## src/rtl/ex_dm_pkg.sv

```systemverilog
// EX->DM pipeline stage shared definitions:
// state encoding and default widths.
package ex_dm_pkg;

   localparam int DATA_W_DEF = 32;
   localparam int RD_W_DEF   = 5;

   typedef enum logic [1:0] {
      EMPTY = 2'd0,
      ONE   = 2'd1,
      FULL  = 2'd2
   } state_e;

   // Encoding equals entry count, so occupancy is the state itself.
   function automatic logic [1:0] occ_of(state_e s);
      return logic'(s == FULL) ? 2'd2 : (s == ONE) ? 2'd1 : 2'd0;
   endfunction

endpackage

```

## src/rtl/ex_dm_stage_if.sv

```systemverilog
// Handshake and payload bundle between EX, the EX/DM
// stage and data memory.
interface ex_dm_stage_if
   import ex_dm_pkg::*;
#(
   parameter int DATA_W = DATA_W_DEF,
   parameter int RD_W   = RD_W_DEF
);

   logic              in_valid;
   logic              in_ready;
   logic [DATA_W-1:0] alu_result;
   logic [DATA_W-1:0] write_data_in;
   logic              mem_read_in;
   logic              mem_write_in;
   logic              reg_write_in;
   logic [RD_W-1:0]   rd_in;

   logic              out_valid;
   logic              out_ready;
   logic [DATA_W-1:0] mem_address;
   logic [DATA_W-1:0] write_data_out;
   logic              mem_read_out;
   logic              mem_write_out;
   logic              reg_write_out;
   logic [RD_W-1:0]   rd_out;
   logic [1:0]        occupancy;

   modport master (
      output in_valid, alu_result, write_data_in,
      output mem_read_in, mem_write_in, reg_write_in, rd_in,
      input  in_ready,
      output out_ready,
      input  out_valid, mem_address, write_data_out,
      input  mem_read_out, mem_write_out, reg_write_out,
      input  rd_out, occupancy
   );

   modport slave (
      input  in_valid, alu_result, write_data_in,
      input  mem_read_in, mem_write_in, reg_write_in, rd_in,
      output in_ready,
      input  out_ready,
      output out_valid, mem_address, write_data_out,
      output mem_read_out, mem_write_out, reg_write_out,
      output rd_out, occupancy
   );

endinterface

```

## src/rtl/ex_dm_entry.sv

```systemverilog
// Payload register with load enable and synchronous
// clear; clear wins over load.
module ex_dm_entry #(
   parameter int W = 8
) (
   input  logic         clk,
   input  logic         clr,
   input  logic         ld,
   input  logic [W-1:0] d,
   output logic [W-1:0] q
);

   logic [W-1:0] pl_q, pl_d;

   always_comb begin
      pl_d = pl_q;
      if (clr)
         pl_d = '0;
      else if (ld)
         pl_d = d;
   end

   always_ff @(posedge clk) begin
      pl_q <= pl_d;
   end

   assign q = pl_q;

endmodule

```

## src/rtl/ex_dm_stage.sv

```systemverilog
// EX->DM two-entry skid stage: main entry drives the
// outputs, skid absorbs one extra beat so in_ready is registered.
module ex_dm_stage
   import ex_dm_pkg::*;
#(
   parameter int DATA_W = DATA_W_DEF,
   parameter int RD_W   = RD_W_DEF
) (
   input  logic        clk,
   input  logic        reset,
   input  logic        flush,
   ex_dm_stage_if.slave bus
);

   localparam int PW = 2 * DATA_W + 3 + RD_W;

   state_e      state_q, state_d;
   logic        in_ready_q, in_ready_d;
   logic        out_valid_q, out_valid_d;
   logic [1:0]  occ_q, occ_d;

   logic [PW-1:0] in_pl, main_d, main_pl, skid_pl;
   logic          main_ld, skid_ld, clr;
   logic          in_fire, out_fire;

   logic [DATA_W-1:0] m_addr, m_wdata;
   logic              m_rd_en, m_wr_en, m_rw;
   logic [RD_W-1:0]   m_rd;

   assign in_pl = {bus.alu_result, bus.write_data_in,
                   bus.mem_read_in, bus.mem_write_in,
                   bus.reg_write_in, bus.rd_in};

   assign in_fire  = bus.in_valid & in_ready_q;
   assign out_fire = out_valid_q & bus.out_ready;
   assign clr      = reset | flush;

   always_comb begin
      state_d = state_q;
      main_ld = 1'b0;
      skid_ld = 1'b0;
      main_d  = in_pl;
      unique case (state_q)
         EMPTY: begin
            if (in_fire) begin
               state_d = ONE;
               main_ld = 1'b1;
            end
         end
         ONE: begin
            if (in_fire && out_fire) begin
               main_ld = 1'b1;
            end else if (in_fire) begin
               state_d = FULL;
               skid_ld = 1'b1;
            end else if (out_fire) begin
               state_d = EMPTY;
            end
         end
         FULL: begin
            if (out_fire) begin
               state_d = ONE;
               main_ld = 1'b1;
               main_d  = skid_pl;
            end
         end
         default: state_d = EMPTY;
      endcase
      // Squash drops both entries and any beat accepted this edge.
      if (flush) begin
         state_d = EMPTY;
         main_ld = 1'b0;
         skid_ld = 1'b0;
      end
      in_ready_d  = (state_d != FULL);
      out_valid_d = (state_d != EMPTY);
      occ_d       = occ_of(state_d);
   end

   always_ff @(posedge clk) begin
      if (reset) begin
         state_q     <= EMPTY;
         in_ready_q  <= 1'b1;
         out_valid_q <= 1'b0;
         occ_q       <= 2'd0;
      end else begin
         state_q     <= state_d;
         in_ready_q  <= in_ready_d;
         out_valid_q <= out_valid_d;
         occ_q       <= occ_d;
      end
   end

   ex_dm_entry #(.W(PW)) u_main (
      .clk (clk),
      .clr (clr),
      .ld  (main_ld),
      .d   (main_d),
      .q   (main_pl)
   );

   ex_dm_entry #(.W(PW)) u_skid (
      .clk (clk),
      .clr (clr),
      .ld  (skid_ld),
      .d   (in_pl),
      .q   (skid_pl)
   );

   assign {m_addr, m_wdata, m_rd_en, m_wr_en, m_rw, m_rd} = main_pl;

   assign bus.in_ready       = in_ready_q;
   assign bus.out_valid      = out_valid_q;
   assign bus.occupancy      = occ_q;
   assign bus.mem_address    = m_addr;
   assign bus.write_data_out = m_wdata;
   assign bus.rd_out         = m_rd;
   assign bus.mem_read_out   = m_rd_en & out_valid_q;
   assign bus.mem_write_out  = m_wr_en & out_valid_q;
   assign bus.reg_write_out  = m_rw & out_valid_q;

endmodule

```

## src/flat_wrapper.sv

```systemverilog
// flat-port wrapper written by rule: the top's interface ports become plain ports
module ex_dm_stage_flat import ex_dm_pkg::*;
#(
   parameter int DATA_W = DATA_W_DEF,
   parameter int RD_W   = RD_W_DEF
)
  (clk, reset, flush, bus_in_valid, bus_alu_result, bus_write_data_in, bus_mem_read_in, bus_mem_write_in, bus_reg_write_in, bus_rd_in, bus_in_ready, bus_out_ready, bus_out_valid, bus_mem_address, bus_write_data_out, bus_mem_read_out, bus_mem_write_out, bus_reg_write_out, bus_rd_out, bus_occupancy);
  ex_dm_stage_if #(.DATA_W(DATA_W), .RD_W(RD_W)) bus_i ();
  input  logic clk;
  input  logic reset;
  input  logic flush;
  input wire logic [$bits(bus_i.in_valid)-1:0] bus_in_valid;
  input wire logic [$bits(bus_i.alu_result)-1:0] bus_alu_result;
  input wire logic [$bits(bus_i.write_data_in)-1:0] bus_write_data_in;
  input wire logic [$bits(bus_i.mem_read_in)-1:0] bus_mem_read_in;
  input wire logic [$bits(bus_i.mem_write_in)-1:0] bus_mem_write_in;
  input wire logic [$bits(bus_i.reg_write_in)-1:0] bus_reg_write_in;
  input wire logic [$bits(bus_i.rd_in)-1:0] bus_rd_in;
  output wire logic [$bits(bus_i.in_ready)-1:0] bus_in_ready;
  input wire logic [$bits(bus_i.out_ready)-1:0] bus_out_ready;
  output wire logic [$bits(bus_i.out_valid)-1:0] bus_out_valid;
  output wire logic [$bits(bus_i.mem_address)-1:0] bus_mem_address;
  output wire logic [$bits(bus_i.write_data_out)-1:0] bus_write_data_out;
  output wire logic [$bits(bus_i.mem_read_out)-1:0] bus_mem_read_out;
  output wire logic [$bits(bus_i.mem_write_out)-1:0] bus_mem_write_out;
  output wire logic [$bits(bus_i.reg_write_out)-1:0] bus_reg_write_out;
  output wire logic [$bits(bus_i.rd_out)-1:0] bus_rd_out;
  output wire logic [$bits(bus_i.occupancy)-1:0] bus_occupancy;
  assign bus_i.in_valid = bus_in_valid;
  assign bus_i.alu_result = bus_alu_result;
  assign bus_i.write_data_in = bus_write_data_in;
  assign bus_i.mem_read_in = bus_mem_read_in;
  assign bus_i.mem_write_in = bus_mem_write_in;
  assign bus_i.reg_write_in = bus_reg_write_in;
  assign bus_i.rd_in = bus_rd_in;
  assign bus_in_ready = bus_i.in_ready;
  assign bus_i.out_ready = bus_out_ready;
  assign bus_out_valid = bus_i.out_valid;
  assign bus_mem_address = bus_i.mem_address;
  assign bus_write_data_out = bus_i.write_data_out;
  assign bus_mem_read_out = bus_i.mem_read_out;
  assign bus_mem_write_out = bus_i.mem_write_out;
  assign bus_reg_write_out = bus_i.reg_write_out;
  assign bus_rd_out = bus_i.rd_out;
  assign bus_occupancy = bus_i.occupancy;
  ex_dm_stage #(.DATA_W(DATA_W), .RD_W(RD_W)) u_core (.clk(clk), .reset(reset), .flush(flush), .bus(bus_i));
endmodule
```

## config.mk

```make
export PLATFORM = ihp-sg13g2
export DESIGN_NAME = ex_dm_stage_flat
export DESIGN_NICKNAME = d
export VERILOG_FILES = /design/src/rtl/ex_dm_pkg.sv /design/src/rtl/ex_dm_stage_if.sv /design/src/rtl/ex_dm_entry.sv /design/src/rtl/ex_dm_stage.sv /design/src/flat_wrapper.sv
export SDC_FILE = /design/constraint.sdc
export NUM_CORES = 1
export LEC_CHECK = 0
export BUFFER_PORTS_ARGS = -buffer_cell sg13g2_buf_2
export CORE_MARGIN = 25
export CORE_UTILIZATION = 57
export DETAILED_ROUTE_END_ITERATION = 8
export GPL_TIMING_DRIVEN = 0
export MAX_ROUTING_LAYER = Metal4
export PLACE_DENSITY = 0.87
export SYNTH_ARGS = -nofsm -noshare
export SYNTH_HDL_FRONTEND = slang
export SYNTH_SLANG_ARGS = --single-unit
```

## constraint.sdc

```tcl
create_clock -name clk -period 1.1 [get_ports clk]
set_input_delay 0.11 -clock clk [delete_from_list [all_inputs] [get_ports clk]]
set_output_delay 0.11 -clock clk [all_outputs]
set_load 0.02 [all_outputs]
```

==> results of run 1 <==
==> cell usage after synthesis <==
master / count
sg13g2_dfrbpq_1: 149
sg13g2_nand2_1: 145
sg13g2_buf_1: 99
sg13g2_a21oi_1: 95
sg13g2_o21ai_1: 75
sg13g2_and4_1: 72
sg13g2_nand3_1: 72
sg13g2_a21oi_2: 50
sg13g2_nor3_2: 50
sg13g2_buf_2: 36
sg13g2_nor3_1: 23
sg13g2_buf_4: 22
sg13g2_buf_16: 6
sg13g2_and2_1: 5
sg13g2_buf_8: 5
sg13g2_nor2_1: 3
sg13g2_a22oi_1: 2
sg13g2_nand2b_1: 2
sg13g2_and3_1: 1
sg13g2_inv_1: 1
sg13g2_nand2_2: 1
sg13g2_nand3b_1: 1
sg13g2_nor2b_1: 1
sg13g2_nor4_2: 1
sg13g2_or2_1: 1
sg13g2_or4_1: 1
sg13g2_tiehi: 1
==> stage by stage <==
stage | utilization | setup slack, ps
floorplan | - | 68.1
global placement | 0.686 | -70.2
CTS | 0.938 | -133
detailed placement | 0.712 | -1200
==> cell families after synthesis <==
kind of cell / synth area share
and+or+nand+nor: 0.258
AOI/OAI and AO/OA: 0.150
buffers and inverters: 0.115
DFF: 0.477
other: 0.000474
==> what timing repair did <==
| item | 4_1_cts |
|---|---|
| pin swaps | 161 |
| hold buffers | 74 |
| setup buffers | 39 |
| setup endpoints to repair | 147 |
| hold endpoints to repair | 76 |
| gates resized for setup | 409 |
==> impl_metrics.env, run 1 <==
export IMPL_post_dp_hpwl_um=29100
export IMPL_syn_cell_area_um2=15300
export IMPL_std_cell_rows=42
export IMPL_chipWidth_um=214
export IMPL_synth_seq_cells=149
export IMPL_synth_cells=920
export IMPL_seq_area_frac_synth=0.477
export IMPL_die_boundary_height_um=214
export IMPL_synth_warning_count=1
export IMPL_yosys_top_cells_area="sg13g2_dfrbpq_1 48%, sg13g2_nand2_1 6.9%, sg13g2_and4_1 6.8%, sg13g2_a21oi_1 5.6%, sg13g2_nor3_2 5.3%"
export IMPL_cts_inserted_buffers=49
export IMPL_grt_max_degree=17
export IMPL_placedCellCount=1316
export IMPL_result_of_the_run="did not finish"
export IMPL_initial_core_util=0.591
export IMPL_postPlaceCellArea_um2=18500
export IMPL_antenna_found_initial=1
export IMPL_library_cell_with_the_largest_summed_area_after_synthesis="sg13g2_dfrbpq_1"
export IMPL_max_clock_path_buffers=3
export IMPL_place_congestion=0.674
export IMPL_cts_sink_count=149
export IMPL_stop_stage="global routing"
export IMPL_first_error="[ERROR DPL-0033] detailed placement checks failed during check placement."
export IMPL_synth_top_cell_area_share=0.477
export IMPL_numPortBuffers=152
export IMPL_count_of_h_tree_levels_built_during_cts=5
export IMPL_yosysUniqueCellTypes=27
export IMPL_syn_mean_instance_area_um2=16.6
export IMPL_cts_root_buffer_cell="sg13g2_buf_8"
export IMPL_postGrtWorstEndpoint="u_core.u_main.q[47]$_SDFFE_PP0P_/D"
export IMPL_design_portCount=153
export IMPL_timing_worst_endpoint_kind="register input"
==> inputs of run 2 (changes only) <==
--- a/config.mk
+++ b/config.mk
@@ -7,11 +7,10 @@
 export LEC_CHECK = 0
 export BUFFER_PORTS_ARGS = -buffer_cell sg13g2_buf_2
 export CORE_MARGIN = 25
-export CORE_UTILIZATION = 57
+export CORE_UTILIZATION = 40
 export DETAILED_ROUTE_END_ITERATION = 8
 export GPL_TIMING_DRIVEN = 0
-export MAX_ROUTING_LAYER = Metal4
-export PLACE_DENSITY = 0.87
+export PLACE_DENSITY_LB_ADDON = 0.15
 export SYNTH_ARGS = -nofsm -noshare
 export SYNTH_HDL_FRONTEND = slang
 export SYNTH_SLANG_ARGS = --single-unit
==> run 2 against run 1 <==
Against the previous run:
- the flow now finishes, with violations (max-fanout violations, negative setup slack)
- synthesized area unchanged
- synthesized cell count unchanged
==> impl_metrics.env, run 2 <==
export IMPL_rr_worst_depth=11
export IMPL_initial_core_util=0.407
export IMPL_route_top_layer_used="Metal5"
export IMPL_proportion_of_total_power_due_to_net_switching=0.187
export IMPL_yosysUniqueCellTypes=27
export IMPL_design_portCount=153
export IMPL_synth_top_cell_area_share=0.477
export IMPL_maxCapViolations=0
export IMPL_finalSetupViolCount=146
export IMPL_drt_first_pass_iters=4
export IMPL_p_clk_frac=0.403
export IMPL_vdd_ir_drop_worst_mv=27.3
export IMPL_yosysMostFrequentCell="sg13g2_dfrbpq_1"
export IMPL_final_setup_worst_slack_ps=-173
export IMPL_drtAntennaViolNets=0
export IMPL_routed_via_count=8657
export IMPL_count_of_h_tree_levels_built_during_cts=5
export IMPL_switchingPower_w=0.00295
export IMPL_combinationalPowerShare=0.121
export IMPL_hold_viol_final=0
export IMPL_timing_hold_ws_ps=120
export IMPL_leakagePower_nw=1020
export IMPL_drc=0
export IMPL_hp_class="in2reg"
export IMPL_chipWidth_um=246
export IMPL_final_min_clock_period_ps=1270
export IMPL_clk_insertion_delay_late_ps=380
export IMPL_synth_seq_cells=149
export IMPL_rsz_0062_raised_after_global_routing="true"
export IMPL_final_period_utilization=1.16
export IMPL_fanout_violations=1
export IMPL_grt_total_usage=0.0963
export IMPL_yosys_area_share_simple=0.258
export IMPL_syn_cell_area_um2=15300
export IMPL_crit_required_ps=1340
export IMPL_critPathMostFrequentCell="sg13g2_buf_16"
export IMPL_transition_at_the_pin_with_the_smallest_max_transition_slack_ps=299
export IMPL_tapCellCount=0
export IMPL_library_cell_with_the_largest_summed_area_after_synthesis="sg13g2_dfrbpq_1"
export IMPL_synth_warning_count=1
export IMPL_floorplan_die_area_um2=60300
export IMPL_antenna_found_initial=0
export IMPL_insertedDiodeCount=0
export IMPL_commonest_non_fill_non_tap_cell_in_the_layout="sg13g2_buf_2"
export IMPL_worst_clock_skew_ps=8.33
export IMPL_cp_num_cells=11
export IMPL_power_per_cell_area_nw_per_um2=618
export IMPL_hold_path_depth=4
export IMPL_synth_area_mux_share=0
export IMPL_final_max_slew_violation_count=0
export IMPL_critical_path_endpoint_type="flop"
export IMPL_path_delay_family="buffers and inverters"
export IMPL_route_layer_metal2_wl_um=24300
export IMPL_synth_compound_area_frac=0.150
export IMPL_post_dp_hpwl_um=31200
export IMPL_setup_tns_ps=-16320
export IMPL_worstSetupPathType="reg2reg"
export IMPL_std_cell_rows=51
export IMPL_die_boundary_height_um=246
export IMPL_timing_max_slew_rel_slack=0.881
export IMPL_route_final_wire_length_um=45800
export IMPL_postSynth_topFlopCell="sg13g2_dfrbpq_1"
export IMPL_final_layout_size_suffix_gt1_frac=0.416
export IMPL_syn2layout_area_growth_pct=67.1
export IMPL_nets=1571
export IMPL_p_seq_frac=0.475
export IMPL_peak_freq_mhz=785
export IMPL_worst_path_buffer_plus_inverter_count=7
export IMPL_overflow=0
export IMPL_syn_mean_instance_area_um2=16.6
export IMPL_first_global_vias=8984
export IMPL_place_congestion=0.505
export IMPL_max_clock_path_buffers=3
export IMPL_cts_root_buffer_cell="sg13g2_buf_8"
export IMPL_timing_critical_path_from_type="flop"
export IMPL_viasPerCell=5.76
export IMPL_numPortBuffers=152
export IMPL_coreArea_um2=37600
export IMPL_synth_cells=920
export IMPL_cts_sink_count=149
export IMPL_seq_area_frac_synth=0.477
export IMPL_cp_arrival_ps=1510
export IMPL_cts_inserted_buffers=49
export IMPL_dr_iter_0_viols=610
export IMPL_wire_per_inst_um=30.5
export IMPL_worst_setup_hold_path_clk_slew_ps=30
export IMPL_result_of_the_run="finished, violations left"
export IMPL_metal4WireLength_um=1840
export IMPL_power_report_internal_total_w=0.0128
export IMPL_timing_critical_path_fanout_max=8
export IMPL_grt_first_pass_wirelength_um=67100
export IMPL_grt_max_degree=17
export IMPL_cts_tree="built"
export IMPL_cp_cell_instances="nand2_2 > buf_2 > a21oi_2 > buf_8 > buf_16 > buf_16 > buf_16 > buf_16 > buf_16 > a21oi_2 > nor3_2"
export IMPL_synth_commonest_cells="149 x sg13g2_dfrbpq_1, 145 x sg13g2_nand2_1, 99 x sg13g2_buf_1, 95 x sg13g2_a21oi_1, 75 x sg13g2_o21ai_1"
export IMPL_yosys_top_cells_area="sg13g2_dfrbpq_1 48%, sg13g2_nand2_1 6.9%, sg13g2_and4_1 6.8%, sg13g2_a21oi_1 5.6%, sg13g2_nor3_2 5.3%"
export IMPL_crit_path_max_incr_delay_ps=200
export IMPL_cell_at_the_slowest_stage_of_the_critical_path="sg13g2_dfrbpq_2"
export IMPL_final_cell_mix="192 x sg13g2_buf_2, 149 x sg13g2_tiehi, 146 x sg13g2_dfrbpq_1"
export IMPL_dr_wl_metal3_um=19700
export IMPL_violations="max-fanout violations, negative setup slack"
export IMPL_synth_comb_area_leader="simple AND/OR/NAND/NOR gates"
export IMPL_synth_xor_xnor_area_share=0
run 2: cell type report:
type	count	area (µm²)
Buffer	166	2650
Clock buffer	49	1500
Clock inverter	11	59.9
Fill cell	1723	12000
Inverter	1	5.44
Multi-Input combinational cell	601	6820
Sequential cell	149	7300
Tie cell	149	1080
Timing Repair Buffer	377	6150
run 2: metal layers:
| layer | GRT usage | vias up |
|---|---|---|
| Metal3 | 0.148 | 255 |
| Metal1 | - | 4319 |
| Metal5 | 0 | - |
| Metal4 | 0.00410 | 4 |
| Metal2 | 0.243 | 4079 |
run 2: cells by family after synthesis:
| kind of cell | after synthesis |
|---|---|
| AO/OA/AOI/OAI | 222 |
| buffers and inverters | 169 |
| flip-flops | 149 |
| other | 1 |
| AND/OR/NAND/NOR | 379 |
run 2: repair_timing:
| item | 4_1_cts | 5_1_grt |
|---|---|---|
| pin swaps | 154 | 42 |
| hold endpoints to repair | 76 | 0 |
| endpoints found under the setup margin | 148 | 148 |
| resized for setup | 434 | 70 |
| hold buffers | 74 | 0 |
| setup buffers | 35 | 20 |
run 2: power by group through the flow:
stage	logic (W)	clock network (W)	registers, W
2_1_floorplan	0.000706	0	0.00756
3_3_place_gp	0.00108	0	0.00757
3_5_place_dp	0.00117	0	0.00757
4_1_cts	0.00176	0.00638	0.00751
5_1_grt	0.00203	0.00666	0.00752
6_report	0.00191	0.00638	0.00751
run 2: stage by stage:
step                instance area, µm²  std cells  power [W]   util  setup WS [ps]
global route                     25600       1503     0.0162  0.681           -231
finish                           25600       1503     0.0158  0.681           -173
floorplan                        16400       1068    0.00827      -           68.1
CTS                              24800       1483     0.0157  0.660           -103
global placement                 17800       1220    0.00865  0.473           -135
detailed placement               18500       1316    0.00875  0.491          -1280
run 2: path summary, 6_finish.rpt:
| kind | start | end | slack [ps] |
|---|---|---|---|
| max reg2reg | u_core.bus.out_valid$_SDFF_PP0_ | u_core.u_main.q[38]$_SDFFE_PP0P_ | -170 |
| min reg2reg | u_core.u_main.q[69]$_SDFFE_PP0P_ | u_core.u_main.q[69]$_SDFFE_PP0P_ | 280 |
| min | flush | u_core.bus.occupancy[0]$_SDFF_PP0_ | 120 |
| max | u_core.bus.out_valid$_SDFF_PP0_ | u_core.u_main.q[38]$_SDFFE_PP0P_ | -170 |
run 2: worst min-delay path: cells and delay by family:
family	cells	cell delay, ps
AND/OR/NAND/NOR	2	120
AO/OA/AOI/OAI	1	110
buffers and inverters	1	120
(Power assumes the default switching activity.)
